[config.mk]
export PLATFORM = asap7
export DESIGN_NAME = interp_step_ctrl_flat
export DESIGN_NICKNAME = d
export VERILOG_FILES = /design/src/rtl/interp_step_ctrl_if.sv /design/src/rtl/interp_step_ctrl.sv /design/src/flat_wrapper.sv
export SDC_FILE = /design/constraint.sdc
export NUM_CORES = 1
export LEC_CHECK = 0
export ABC_CLOCK_PERIOD_IN_PS = 980
export BUFFER_PORTS_ARGS = -buffer_cell BUFx2_ASAP7_75t_R
export CELL_PAD_IN_SITES_DETAIL_PLACEMENT = 1
export CELL_PAD_IN_SITES_GLOBAL_PLACEMENT = 1
export CORE_MARGIN = 0.5
export CORE_UTILIZATION = 38
export CORNER = BC
export DETAILED_ROUTE_END_ITERATION = 10
export HOLD_SLACK_MARGIN = 12.0
export PLACE_DENSITY = 0.69
export SETUP_SLACK_MARGIN = 5.0
export SLEW_MARGIN = 0
export SYNTH_ARGS = -nofsm -noshare
export SYNTH_HDL_FRONTEND = slang
export SYNTH_SLANG_ARGS = --single-unit
[constraint.sdc]
# times in ps, capacitances in fF
create_clock -name i_clk -period 980 [get_ports i_clk]
set_input_delay 245 -clock i_clk [delete_from_list [all_inputs] [get_ports i_clk]]
set_output_delay 245 -clock i_clk [all_outputs]
set_load 1 [all_outputs]
[src/rtl/interp_step_ctrl_if.sv]
// Host-side request/status bundle between the config register bank and interp_step_ctrl.
// The host drives the request fields; the controller returns busy/done.
interface interp_step_ctrl_if #(
    parameter int CTRBITS = 32,
    parameter int RAMPW   = 16
);
    logic               i_stb;
    logic [CTRBITS-1:0] i_target;
    logic [RAMPW-1:0]   i_ramp;
    logic               i_abort;
    logic               o_busy;
    logic               o_done;

    modport master (
        output i_stb, i_target, i_ramp, i_abort,
        input  o_busy, o_done
    );

    modport slave (
        input  i_stb, i_target, i_ramp, i_abort,
        output o_busy, o_done
    );
endinterface

[src/rtl/interp_step_ctrl.sv]
// Step-rate controller for the nearest-neighbour interpolator: slews o_step toward a
// host-requested target by at most i_ramp per input sample, then settles and reports done.
module interp_step_ctrl #(
    parameter int                 CTRBITS   = 32,
    parameter int                 RAMPW     = 16,
    parameter int                 SETTLE    = 8,
    parameter logic [CTRBITS-1:0] INIT_STEP = 32'h8000_0000
) (
    input  logic               i_clk,
    input  logic               i_reset_n,
    input  logic               i_ce,
    interp_step_ctrl_if.slave  host,
    output logic [CTRBITS-1:0] o_step,
    output logic [1:0]         o_state
);

    localparam int CNTW = (SETTLE < 2) ? 1 : $clog2(SETTLE + 1);

    typedef enum logic [1:0] {
        S_IDLE   = 2'd0,
        S_RAMP   = 2'd1,
        S_SETTLE = 2'd2
    } state_t;

    state_t             r_state;
    state_t             w_state_nxt;
    logic [CTRBITS-1:0] r_step;
    logic [CTRBITS-1:0] w_step_nxt;
    logic [CTRBITS-1:0] r_target;
    logic [CTRBITS-1:0] w_target_nxt;
    logic [RAMPW-1:0]   r_ramp;
    logic [RAMPW-1:0]   w_ramp_nxt;
    logic [CNTW-1:0]    r_cnt;
    logic [CNTW-1:0]    w_cnt_nxt;
    logic               r_busy;
    logic               w_busy_nxt;
    logic               r_done;
    logic               w_done_nxt;
    logic [CTRBITS-1:0] w_slew;
    logic               w_arrive;

    // One slew step toward target; lands exactly on target when within reach (or ramp==0),
    // otherwise moves by ramp, which cannot cross target and so can never wrap.
    function automatic logic [CTRBITS-1:0] f_slew(
        input logic [CTRBITS-1:0] step,
        input logic [CTRBITS-1:0] target,
        input logic [RAMPW-1:0]   ramp
    );
        logic [CTRBITS:0] d;
        logic [CTRBITS:0] lim;
        lim = (CTRBITS + 1)'(ramp);
        if (target >= step) d = {1'b0, target - step};
        else                d = {1'b0, step - target};
        if (ramp == '0 || d <= lim) f_slew = target;
        else if (target > step)     f_slew = step + CTRBITS'(ramp);
        else                        f_slew = step - CTRBITS'(ramp);
    endfunction

    assign w_slew   = f_slew(r_step, r_target, r_ramp);
    assign w_arrive = (w_slew == r_target);

    always_ff @(posedge i_clk or negedge i_reset_n) begin
        if (!i_reset_n) begin
            r_state  <= S_IDLE;
            r_step   <= INIT_STEP;
            r_target <= '0;
            r_ramp   <= '0;
            r_cnt    <= '0;
            r_busy   <= 1'b0;
            r_done   <= 1'b0;
        end else begin
            r_state  <= w_state_nxt;
            r_step   <= w_step_nxt;
            r_target <= w_target_nxt;
            r_ramp   <= w_ramp_nxt;
            r_cnt    <= w_cnt_nxt;
            r_busy   <= w_busy_nxt;
            r_done   <= w_done_nxt;
        end
    end

    always_comb begin
        w_state_nxt  = r_state;
        w_step_nxt   = r_step;
        w_target_nxt = r_target;
        w_ramp_nxt   = r_ramp;
        w_cnt_nxt    = r_cnt;
        // Abort leaves o_step where it is rather than snapping to the target.
        if (host.i_abort) begin
            w_state_nxt = S_IDLE;
        end else begin
            case (r_state)
                S_IDLE: begin
                    if (host.i_stb) begin
                        w_state_nxt  = S_RAMP;
                        w_target_nxt = host.i_target;
                        w_ramp_nxt   = host.i_ramp;
                    end
                end
                S_RAMP: begin
                    if (i_ce) begin
                        w_step_nxt = w_slew;
                        if (w_arrive) begin
                            if (SETTLE == 0) begin
                                w_state_nxt = S_IDLE;
                            end else begin
                                w_state_nxt = S_SETTLE;
                                w_cnt_nxt   = CNTW'(SETTLE);
                            end
                        end
                    end
                end
                S_SETTLE: begin
                    if (i_ce) begin
                        w_cnt_nxt = r_cnt - CNTW'(1);
                        if (r_cnt == CNTW'(1)) w_state_nxt = S_IDLE;
                    end
                end
                default: w_state_nxt = S_IDLE;
            endcase
        end
    end

    always_comb begin
        w_busy_nxt = (w_state_nxt != S_IDLE);
        w_done_nxt = 1'b0;
        if (!host.i_abort && i_ce) begin
            if (r_state == S_RAMP && w_arrive && SETTLE == 0) w_done_nxt = 1'b1;
            if (r_state == S_SETTLE && r_cnt == CNTW'(1))     w_done_nxt = 1'b1;
        end
    end

    assign host.o_busy = r_busy;
    assign host.o_done = r_done;
    assign o_step      = r_step;
    assign o_state     = r_state;

endmodule
[src/flat_wrapper.sv]
// flat-port wrapper written by rule: the top's interface ports become plain ports
module interp_step_ctrl_flat 
#(
    parameter int                 CTRBITS   = 32,
    parameter int                 RAMPW     = 16,
    parameter int                 SETTLE    = 8,
    parameter logic [CTRBITS-1:0] INIT_STEP = 32'h8000_0000
)
  (i_clk, i_reset_n, i_ce, o_step, o_state, host_i_stb, host_i_target, host_i_ramp, host_i_abort, host_o_busy, host_o_done);
  interp_step_ctrl_if #(.CTRBITS(CTRBITS), .RAMPW(RAMPW)) host_i ();
  input  logic i_clk;
  input  logic i_reset_n;
  input  logic i_ce;
  output logic [CTRBITS-1:0] o_step;
  output logic [1:0] o_state;
  input wire logic [$bits(host_i.i_stb)-1:0] host_i_stb;
  input wire logic [$bits(host_i.i_target)-1:0] host_i_target;
  input wire logic [$bits(host_i.i_ramp)-1:0] host_i_ramp;
  input wire logic [$bits(host_i.i_abort)-1:0] host_i_abort;
  output wire logic [$bits(host_i.o_busy)-1:0] host_o_busy;
  output wire logic [$bits(host_i.o_done)-1:0] host_o_done;
  assign host_i.i_stb = host_i_stb;
  assign host_i.i_target = host_i_target;
  assign host_i.i_ramp = host_i_ramp;
  assign host_i.i_abort = host_i_abort;
  assign host_o_busy = host_i.o_busy;
  assign host_o_done = host_i.o_done;
  interp_step_ctrl #(.CTRBITS(CTRBITS), .RAMPW(RAMPW), .SETTLE(SETTLE), .INIT_STEP(INIT_STEP)) u_core (.i_clk(i_clk), .i_reset_n(i_reset_n), .i_ce(i_ce), .host(host_i), .o_step(o_step), .o_state(o_state));
endmodule
==> impl.org, run 1 <==
** Setup path
- FF-to-FF End :: u_core.r_cnt[3]$_DFFE_PN0P_
- Depth of the most critical reg-to-reg path :: 17
- By startpoint and endpoint, the worst setup path is classified as register to register.
- At the worst endpoint, the arrival time is 839 ps.
- In this run the critical register-to-register path is launched from u_core.o_step[21]$_DFFE_PN0P_.
- The critical path goes through XNOR2x1, AND4x2, NAND3x1, OR4x1, OA31x2, NAND2x1, OR4x1, OA22x2, NOR2x1, OA211x2, OR3x1, AO32x1, OR4x1, AO21x1, OR4x1, OR4x1, NAND2x1.
- Data required time at the worst endpoint :: 1012 ps
- Setup slack on the worst reg-to-reg path comes out at 173 ps.
- Crit-path max cell delay :: 120 ps
- Critical path endpoint category :: register
- Buf/Inv on CP :: 0
- Cell repeated most along the worst path :: OR4x1
- In this design, the largest share of critical-path delay is due to simple AND/OR/NAND/NOR gates.
- Master of the slowest instance on the critical path :: NAND2x1
- Launching element type of the critical path :: register
- Critical Path Fanout Max :: 42

** Drt
- M4 WL post-DR :: 757 µm
- DR vias :: 19500
- Final WL :: 7240 µm
- In the detailed route, the total length drawn on M3 is 3530 µm.
- Antenna-violating nets left :: 0
- DRC violation count after routing :: 0
- Dividing the detail-routed via count by the number of cells gives 9.35.
- DRT M2 WL :: 2760 µm
- Pre-antenna DRT Iters :: 4
- Dividing the detail-routed wire length by the instance count gives 3.47 µm.
- First-iteration detailed-routing DRC count :: 575

** Timing
- Setup violations remaining at the end of the flow were counted as 0.
- Unrepaired setup endpoints after global routing :: false
- In the post-route analysis, the smallest setup slack over all paths is 173 ps.
- The worst path in the final design needs a cycle of 807 ps, including I/O delays and setup.
- Final hold violation count :: 0
- Worst Tran Pin Value :: 225 ps
- Clock skew on the completed layout was measured at 4.07 ps.
- Accumulated negative setup slack :: 0 ps
- Max Clock Freq :: 1.24 GHz
- The tightest hold path in the finished design has a slack of 55.1 ps.
- The worst path uses 82.4% of the clock period.
- The final max-slew violation count came to 0.
- Measured against its own limit, the worst slew margin works out to 29.8%.

** Clock network
- CTS tree :: built
- H-tree lvl count :: 3
- In this run, CTS created clock tree buffers numbering 9.
- Later-pin clock latency in the skew report :: 47 ps
- Library cell used as clock root buffer :: BUFx8
- The clock passes through at most 2 buffers.
- In this run, post-CTS hold repair placed 0 buffers.
- CTS saw 88 sinks.
- Clock transition at the registers of the reported paths :: 16 ps
- Gates resized, CTS repair :: 0
- Post CTS Setup Buffer Count :: 0

** Synth
- Library cells used by synthesis :: 53
- After technology mapping, the gate count stands at 1859.
- Synth Flop Type :: DFFASRHQNx1
- For this run, the number of Yosys warnings is 1.
- Counting flops and latches in the post-synthesis netlist gives 88.
- Sequential element share of the synthesized area :: 15.3%
- Share of async-settable or async-resettable flops after synthesis :: 100%
- In this run the mean area of a mapped cell was 0.118 µm².
- In this run the cell area of the synthesized design comes to 219 µm².

** Hold path
- The worst hold path terminates at u_core.r_cnt[3]$_DFFE_PN0P_.
- HP Class :: register to register
- The worst hold path passes through 2 cells.
- The worst hold path begins at u_core.r_cnt[3]$_DFFE_PN0P_.

** Floorplanning
- Initial standard-cell utilization of the core :: 38.5%
- CORE AREA :: 568 µm²
- The floorplan step set the die height to 25.0 µm.
- The floorplan step set the die width to 25.0 µm.
- Row generation in the floorplan step produced 88 rows.
- The die covers 624 µm².
- Boundary Pins :: 89

** Global route
- Gr usage total :: 13.7%
- Congestion Overflow GR :: 0
- Number of global-route vias before repair :: 16900
- Entering global routing, the biggest net connects 51 pins.
- Global-route wire length before repair :: 10300 µm

** Pwr
- The design draws 2.96 mW.
- Sw frac :: 49.8%
- In this run, flip-flops and latches consume 10.7% of the power.
- The share of total power dissipated in combinational logic is 85.7%.
- In this run the power spent charging and discharging nets is 1.47 mW.
- In this run the static leakage power is 136 nW.
- Max VDD drop :: 2520 µV
- The internal power of the cells totals 1.49 mW.
- Cell area power density :: 13200 mW/mm²
- Clock group share of total power :: 3.6%

** Final layout
- Diode count :: 0
- The finished layout holds 2088 standard cells, fillers aside.
- Leading cell types in the layout, fill and taps excluded :: AO21x1 (209), AND2x2 (141), NAND2x1 (133)
- Share of post-route cells with drive strength above 1 :: 37.2%
- Number of nets at the end of the flow :: 1963
- From synthesis to final layout, the design area changed by 2.95%.
- Filler cells :: 3678
- Leading cell type in the layout, fill and taps excluded :: AO21x1

** Place
- Final HPWL DP :: 5650 µm
- Routability-driven placement finished with a final weighted congestion of 0.642.
- In this run the tool buffered the top-level ports with 88 buffer cells.
- Post-placement cell count :: 2071
- Setup Slack @ Placement :: 215 ps

** Flow run
- Maxcap violations :: 0

** Status
- The run finished with clean final reports.
## per-layer routing
layer,part of all wire [%],up-vias,global-route usage (%)
M2,38,11100,33.2
M7,0,-,0
M5,2.6,10,2.89
M4,10,166,2.17
M1,-,6766,-
M6,0.15,0,0.495
M3,49,1493,27.9
## final cells by class
cell class                      instances  area [µm²]  share of cell area [%]
Tap cell                              176        5.13                    2.28
Clock inverter                          6       0.510                   0.227
Tie cell                               88        3.85                    1.71
Multi-Input combinational cell       1502         168                    74.7
Timing Repair Buffer                   93        6.91                    3.07
Sequential cell                        88        33.4                    14.8
Clock buffer                           10        1.75                   0.777
Inverter                              125        5.50                    2.44
## per-stage QoR
stage                     utilization [%]  instance area (µm²)
final                                39.6                  225
after global routing                 39.6                  225
after CTS                            39.6                  225
after detailed placement             39.2                  223
after global placement               39.2                  223
after floorplan                         -                  222
## synthesized netlist by cell type (39+ instances only)
| master | count | area share, % |
|---|---|---|
| AO21x1 | 209 | 8.4 |
| AND2x2 | 141 | 5.6 |
| NAND2x1 | 133 | 5.3 |
| INVx1 | 123 | 2.5 |
| BUFx2 | 98 | 3.3 |
| XNOR2x2 | 95 | 7.0 |
| DFFASRHQNx1 | 88 | 15 |
| OA211x2 | 85 | 4.5 |
| NOR2x1 | 83 | 3.3 |
| OA21x2 | 81 | 3.8 |
| AND3x1 | 75 | 3.0 |
| OR2x2 | 65 | 2.6 |
| OR3x1 | 51 | 2.0 |
| OAI21x1 | 48 | 2.6 |
| AND4x1 | 42 | 2.0 |
| OR4x1 | 39 | 1.8 |
## worst register-to-register path, stage by stage (launching register included)
cell	delay, ps
DFFASRHQNx1	82
XNOR2x1	50
AND4x2	39
NAND3x1	11
OR4x1	70
OA31x2	73
NAND2x1	176
OR4x1	38
OA22x2	24
NOR2x1	15
OA211x2	32
OR3x1	29
AO32x1	30
OR4x1	28
AO21x1	15
OR4x1	36
OR4x1	36
NAND2x1	11
## worst max path at each step
stage	startpoint	to	slack [ps]	cells after the start
floorplan	u_core.r_target[1]$_DFFE_PN0P_	u_core.r_cnt[3]$_DFFE_PN0P_	408	25
global placement	u_core.o_step[28]$_DFFE_PN0P_	u_core.r_cnt[3]$_DFFE_PN0P_	224	17
detailed placement	u_core.r_target[1]$_DFFE_PN0P_	u_core.r_cnt[3]$_DFFE_PN0P_	215	20
CTS	u_core.r_target[1]$_DFFE_PN0P_	u_core.r_cnt[3]$_DFFE_PN0P_	209	20
global route	u_core.o_step[7]$_DFFE_PN0P_	u_core.r_cnt[3]$_DFFE_PN0P_	164	17
finish	u_core.o_step[21]$_DFFE_PN0P_	u_core.r_cnt[3]$_DFFE_PN0P_	173	17
## power groups by stage
stage	clock [mW]	sequential (mW)	combinational, mW
3_3_place_gp	0	0.314	2.49
5_1_grt	0.113	0.321	2.60
2_1_floorplan	0	0.200	2.31
6_report	0.107	0.317	2.54
4_1_cts	0.109	0.313	2.51
3_5_place_dp	0	0.316	2.50
## state kept, by name, indices dropped and copies added, names as in the netlist
name                count
u_core.o_step          32
u_core.host.o_done      1
u_core.o_state          2
u_core.r_cnt            4
u_core.r_ramp          16
u_core.r_target        32
u_core.host.o_busy      1
## kinds of logic (layout without fill, tap and decap cells)
logic type,Yosys count,count (layout),synth area share (%)
xor+xnor,127,127,9.36
compound gates,661,661,36.4
flops,88,88,15.3
fa+ha+maj,34,34,2.14
buf+inv,268,234,7.85
other cells,1,88,0.0200
simple gates,680,680,29.0
Note: power is estimated with default switching activity, not from simulation.
==> run 2, diff against run 1 <==
--- a/config.mk
+++ b/config.mk
@@ -5,7 +5,7 @@
 export SDC_FILE = /design/constraint.sdc
 export NUM_CORES = 1
 export LEC_CHECK = 0
-export ABC_CLOCK_PERIOD_IN_PS = 980
+export ABC_CLOCK_PERIOD_IN_PS = 670
 export BUFFER_PORTS_ARGS = -buffer_cell BUFx2_ASAP7_75t_R
 export CELL_PAD_IN_SITES_DETAIL_PLACEMENT = 1
 export CELL_PAD_IN_SITES_GLOBAL_PLACEMENT = 1
@@ -14,7 +14,7 @@
 export CORNER = BC
 export DETAILED_ROUTE_END_ITERATION = 10
 export HOLD_SLACK_MARGIN = 12.0
-export PLACE_DENSITY = 0.69
+export PLACE_DENSITY = 0.72
 export SETUP_SLACK_MARGIN = 5.0
 export SLEW_MARGIN = 0
 export SYNTH_ARGS = -nofsm -noshare
==> constraint.sdc (replaced) <==
# times in ps, capacitances in fF
create_clock -name i_clk -period 670 [get_ports i_clk]
set_input_delay 167.5 -clock i_clk [delete_from_list [all_inputs] [get_ports i_clk]]
set_output_delay 167.5 -clock i_clk [all_outputs]
set_load 1 [all_outputs]
==> run 2 against run 1 <==
  * Clock power grew 50%
  * Clock skew is 1.6 ps higher
  * Combinational power up 55%
  * Utilization up 1.2 points
  * Final area up 3.1%
  * Critical path type unchanged
  * Critical endpoint unchanged
  * Largest cell class unchanged
==> impl.org, run 2 (synthesis results as in run 1) <==
** Status
- The flow ran to the end, and the final reports show no timing, DRC or antenna violations.

** Drt
- The DRC violation count after routing was 0 (unchanged).
- The detailed-route vias per instance is 9.17 (-1.8%).
- Post-DR wirelength/cell :: 3.44 µm (-0.82%)
- The count of TritonRoute iterations in the first routing pass came to 6 (+2).
- The first-iteration detailed-routing DRC count is 418 (-27%).
- Antenna-violating nets left :: 0 (unchanged)
- DR vias :: 19900 (+1.7%)
- Final WL :: 7440 µm (+2.8%)

** Final layout
- The library cell used most frequently in the layout, excluding fill and tap cells, is AO21x1.
- The non-filler instance count after layout came to 2164 (+3.6%).
- Layout-stage area growth over the synthesis result :: 6.10%
- Share of post-route cells with drive strength above 1 :: 39.6% (+2.4 points)
- Leading cell types in the layout, fill and taps excluded :: AO21x1 (209), AND2x2 (141), NAND2x1 (133)
- The number of antenna repair diodes was 0 (unchanged).
- Number of nets at the end of the flow :: 2040 (+3.9%)

** Clock network
- Clock transition at the registers of the reported paths :: 16 ps (about the same)
- TritonCTS built the clock tree.
- The number of buffers created by CTS is 9 (unchanged).
- The post-CTS resize count is 0 (unchanged).
- The clock net sink count came to 88 (unchanged).
- Later-pin clock latency in the skew report :: 48 ps (+2 ps)
- H-tree lvl count :: 3 (unchanged)
- Bufs on Longest Clock Path :: 2 (unchanged)
- The post-CTS setup-driven buffer insertion count is 0 (unchanged).
- CTS placed an instance of BUFx8 at the clock tree root.
- The number of buffers added to fix hold violations after cts came to 0 (unchanged).

** Floorplanning
- Area of the die :: 624 µm² (unchanged)
- The I/O pin count was 89 (unchanged).
- The number of rows in the core area came to 88 (unchanged).
- The horizontal die dimension came to 25.0 µm (unchanged).
- The height of the die was 25.0 µm (unchanged).
- The total core area was 568 µm² (unchanged).
- The starting utilization of the core area is 38.5% (unchanged).

** Timing
- Share of the clock period used by the worst path after layout :: 96.0% (+14 points)
- The relative slew slack was 34.0% (+4.2 points).
- Setup repair after global routing left no endpoint under its margin.
- Setup skew after layout :: 5.64 ps (+1.57 ps)
- The final critical delay including setup and external delays came to 643 ps (-164 ps).
- The setup TNS came to 0 ps (unchanged).
- The peak clock frequency supported by timing came to 1.55 GHz (+25%).
- Worst Tran Pin Value :: 211 ps (-13.3 ps)
- Final-report setup violation count :: 0 (unchanged)
- Final hold violation count :: 0 (unchanged)
- The final max-slew violation count came to 0 (unchanged).

** Place
- Weighted congestion at the end of routability-driven global placement :: 0.624 (-2.7%)
- Final HPWL DP :: 5930 µm (+4.9%)
- Post-placement cell count :: 2149 (+3.8%)
- The number of I/O port buffers came to 88 (unchanged).

** Global route
- The number of global-route vias before repair came to 17500 (+3.4%).
- Global-route wire length before repair :: 10700 µm (+3.6%)
- Congestion Overflow GR :: 0 (unchanged)
- Gr usage total :: 14.2% (+0.46 points)
- Maximum number of pins on one net before global-route repair :: 51 (unchanged)

** Setup path
- The critical path in this run is classified as register to register.
- In this run the worst setup path begins at u_core.o_step[30]$_DFFE_PN0P_.
- The endpoint required time on the critical path is 705 ps (-307 ps).
- The worst setup path is captured at a register.
- FF-to-FF End :: u_core.r_cnt[3]$_DFFE_PN0P_
- In this run the critical register-to-register path is launched from u_core.o_step[30]$_DFFE_PN0P_.
- The setup slack of the worst register-to-register path is 27 ps (-146 ps).
- Launching element type of the critical path :: register
- Depth of the most critical reg-to-reg path :: 17 (unchanged)
- Critical Path Fanout Max :: 26 (-38%)
- The data arrival time at the worst-slack endpoint came to 679 ps (-160 ps).

** Flow run
- The count of maximum capacitance violations was 0 (unchanged).

** Hold path
- HP Class :: register to register
- Hold path start :: u_core.o_step[31]$_DFFE_PN1P_
- Hold path cells :: 1 (-1)
- Worst hold path endpoint :: u_core.o_step[31]$_DFFE_PN1P_

** Pwr
- Cell area power density :: 19100 mW/mm² (+45%)
- Max VDD drop :: 3550 µV (+41%)
- The standby leakage power was 143 nW (+4.8%).
[run 2: changes by cell type in the layout (fill, tap and decap cells not counted)]
cell | previous run | this run
INVx4 | 3 | 1
CKINVDCx5p33 | 0 | 1
BUFx8 | 10 | 9
INVx3 | 2 | 0
BUFx3 | 4 | 81
INVx5 | 1 | 4
[run 2: power by group]
part / switching, mW / internal (mW)
Combinational: 2.02 / 1.90
Clock: 0.0926 / 0.0680
Sequential: 0.0896 / 0.247
[run 2: metrics by stage]
stage                     worst slack [ps]  power (mW)  hold slack (ps)  util [%]  cell area (µm²)
after floorplan                       98.4        3.67             49.9         -              222
after global placement                44.6        4.17             50.0      40.4              230
after detailed placement              41.8        4.20             50.9      40.4              230
after CTS                             40.9        4.37             51.2      40.8              232
after global routing                  17.2        4.54             53.4      40.8              232
final                                 26.6        4.42             51.9      40.8              232
[run 2: worst max path at each step]
stage                                       end  slack, ps  depth (start not counted)
floorplan           u_core.r_cnt[3]$_DFFE_PN0P_         98                         25
global route        u_core.r_cnt[3]$_DFFE_PN0P_         17                         19
detailed placement  u_core.r_cnt[3]$_DFFE_PN0P_         42                         17
finish              u_core.r_cnt[3]$_DFFE_PN0P_         27                         17
global placement    u_core.r_cnt[3]$_DFFE_PN0P_         45                         17
CTS                 u_core.r_cnt[3]$_DFFE_PN0P_         41                         17
[run 2: worst max-delay path: stages (launching register included)]
cell	delay, ps
DFFASRHQNx1	69
XNOR2x2	34
AND4x1	47
AND3x1	27
AND4x2	42
AO31x2	59
AO221x1	40
NAND2x1	22
OR4x1	28
OA211x2	29
OA21x2	24
OA211x2	31
OA21x2	20
OA31x2	16
OR5x1	33
OR4x1	35
OR4x1	35
NAND2x1	10
[run 2: layer usage]
metal	track usage, %	up-vias	routed length (µm)
M7	0	-	0
M6	0	0	0
M5	2.27	2	147
M4	3.01	165	923
M3	28.9	1469	3650
M2	34.4	11300	2730
M1	-	6918	-
[run 2: layout make-up]
class	instances	area, µm²
fill	3650	336
multi-input combinational	1502	168
sequential	88	33.4
timing repair buffer	170	13.6
inverter	125	5.50
tap	176	5.13
tie	88	3.85
clock buffer	9	1.57
clock inverter	6	0.816
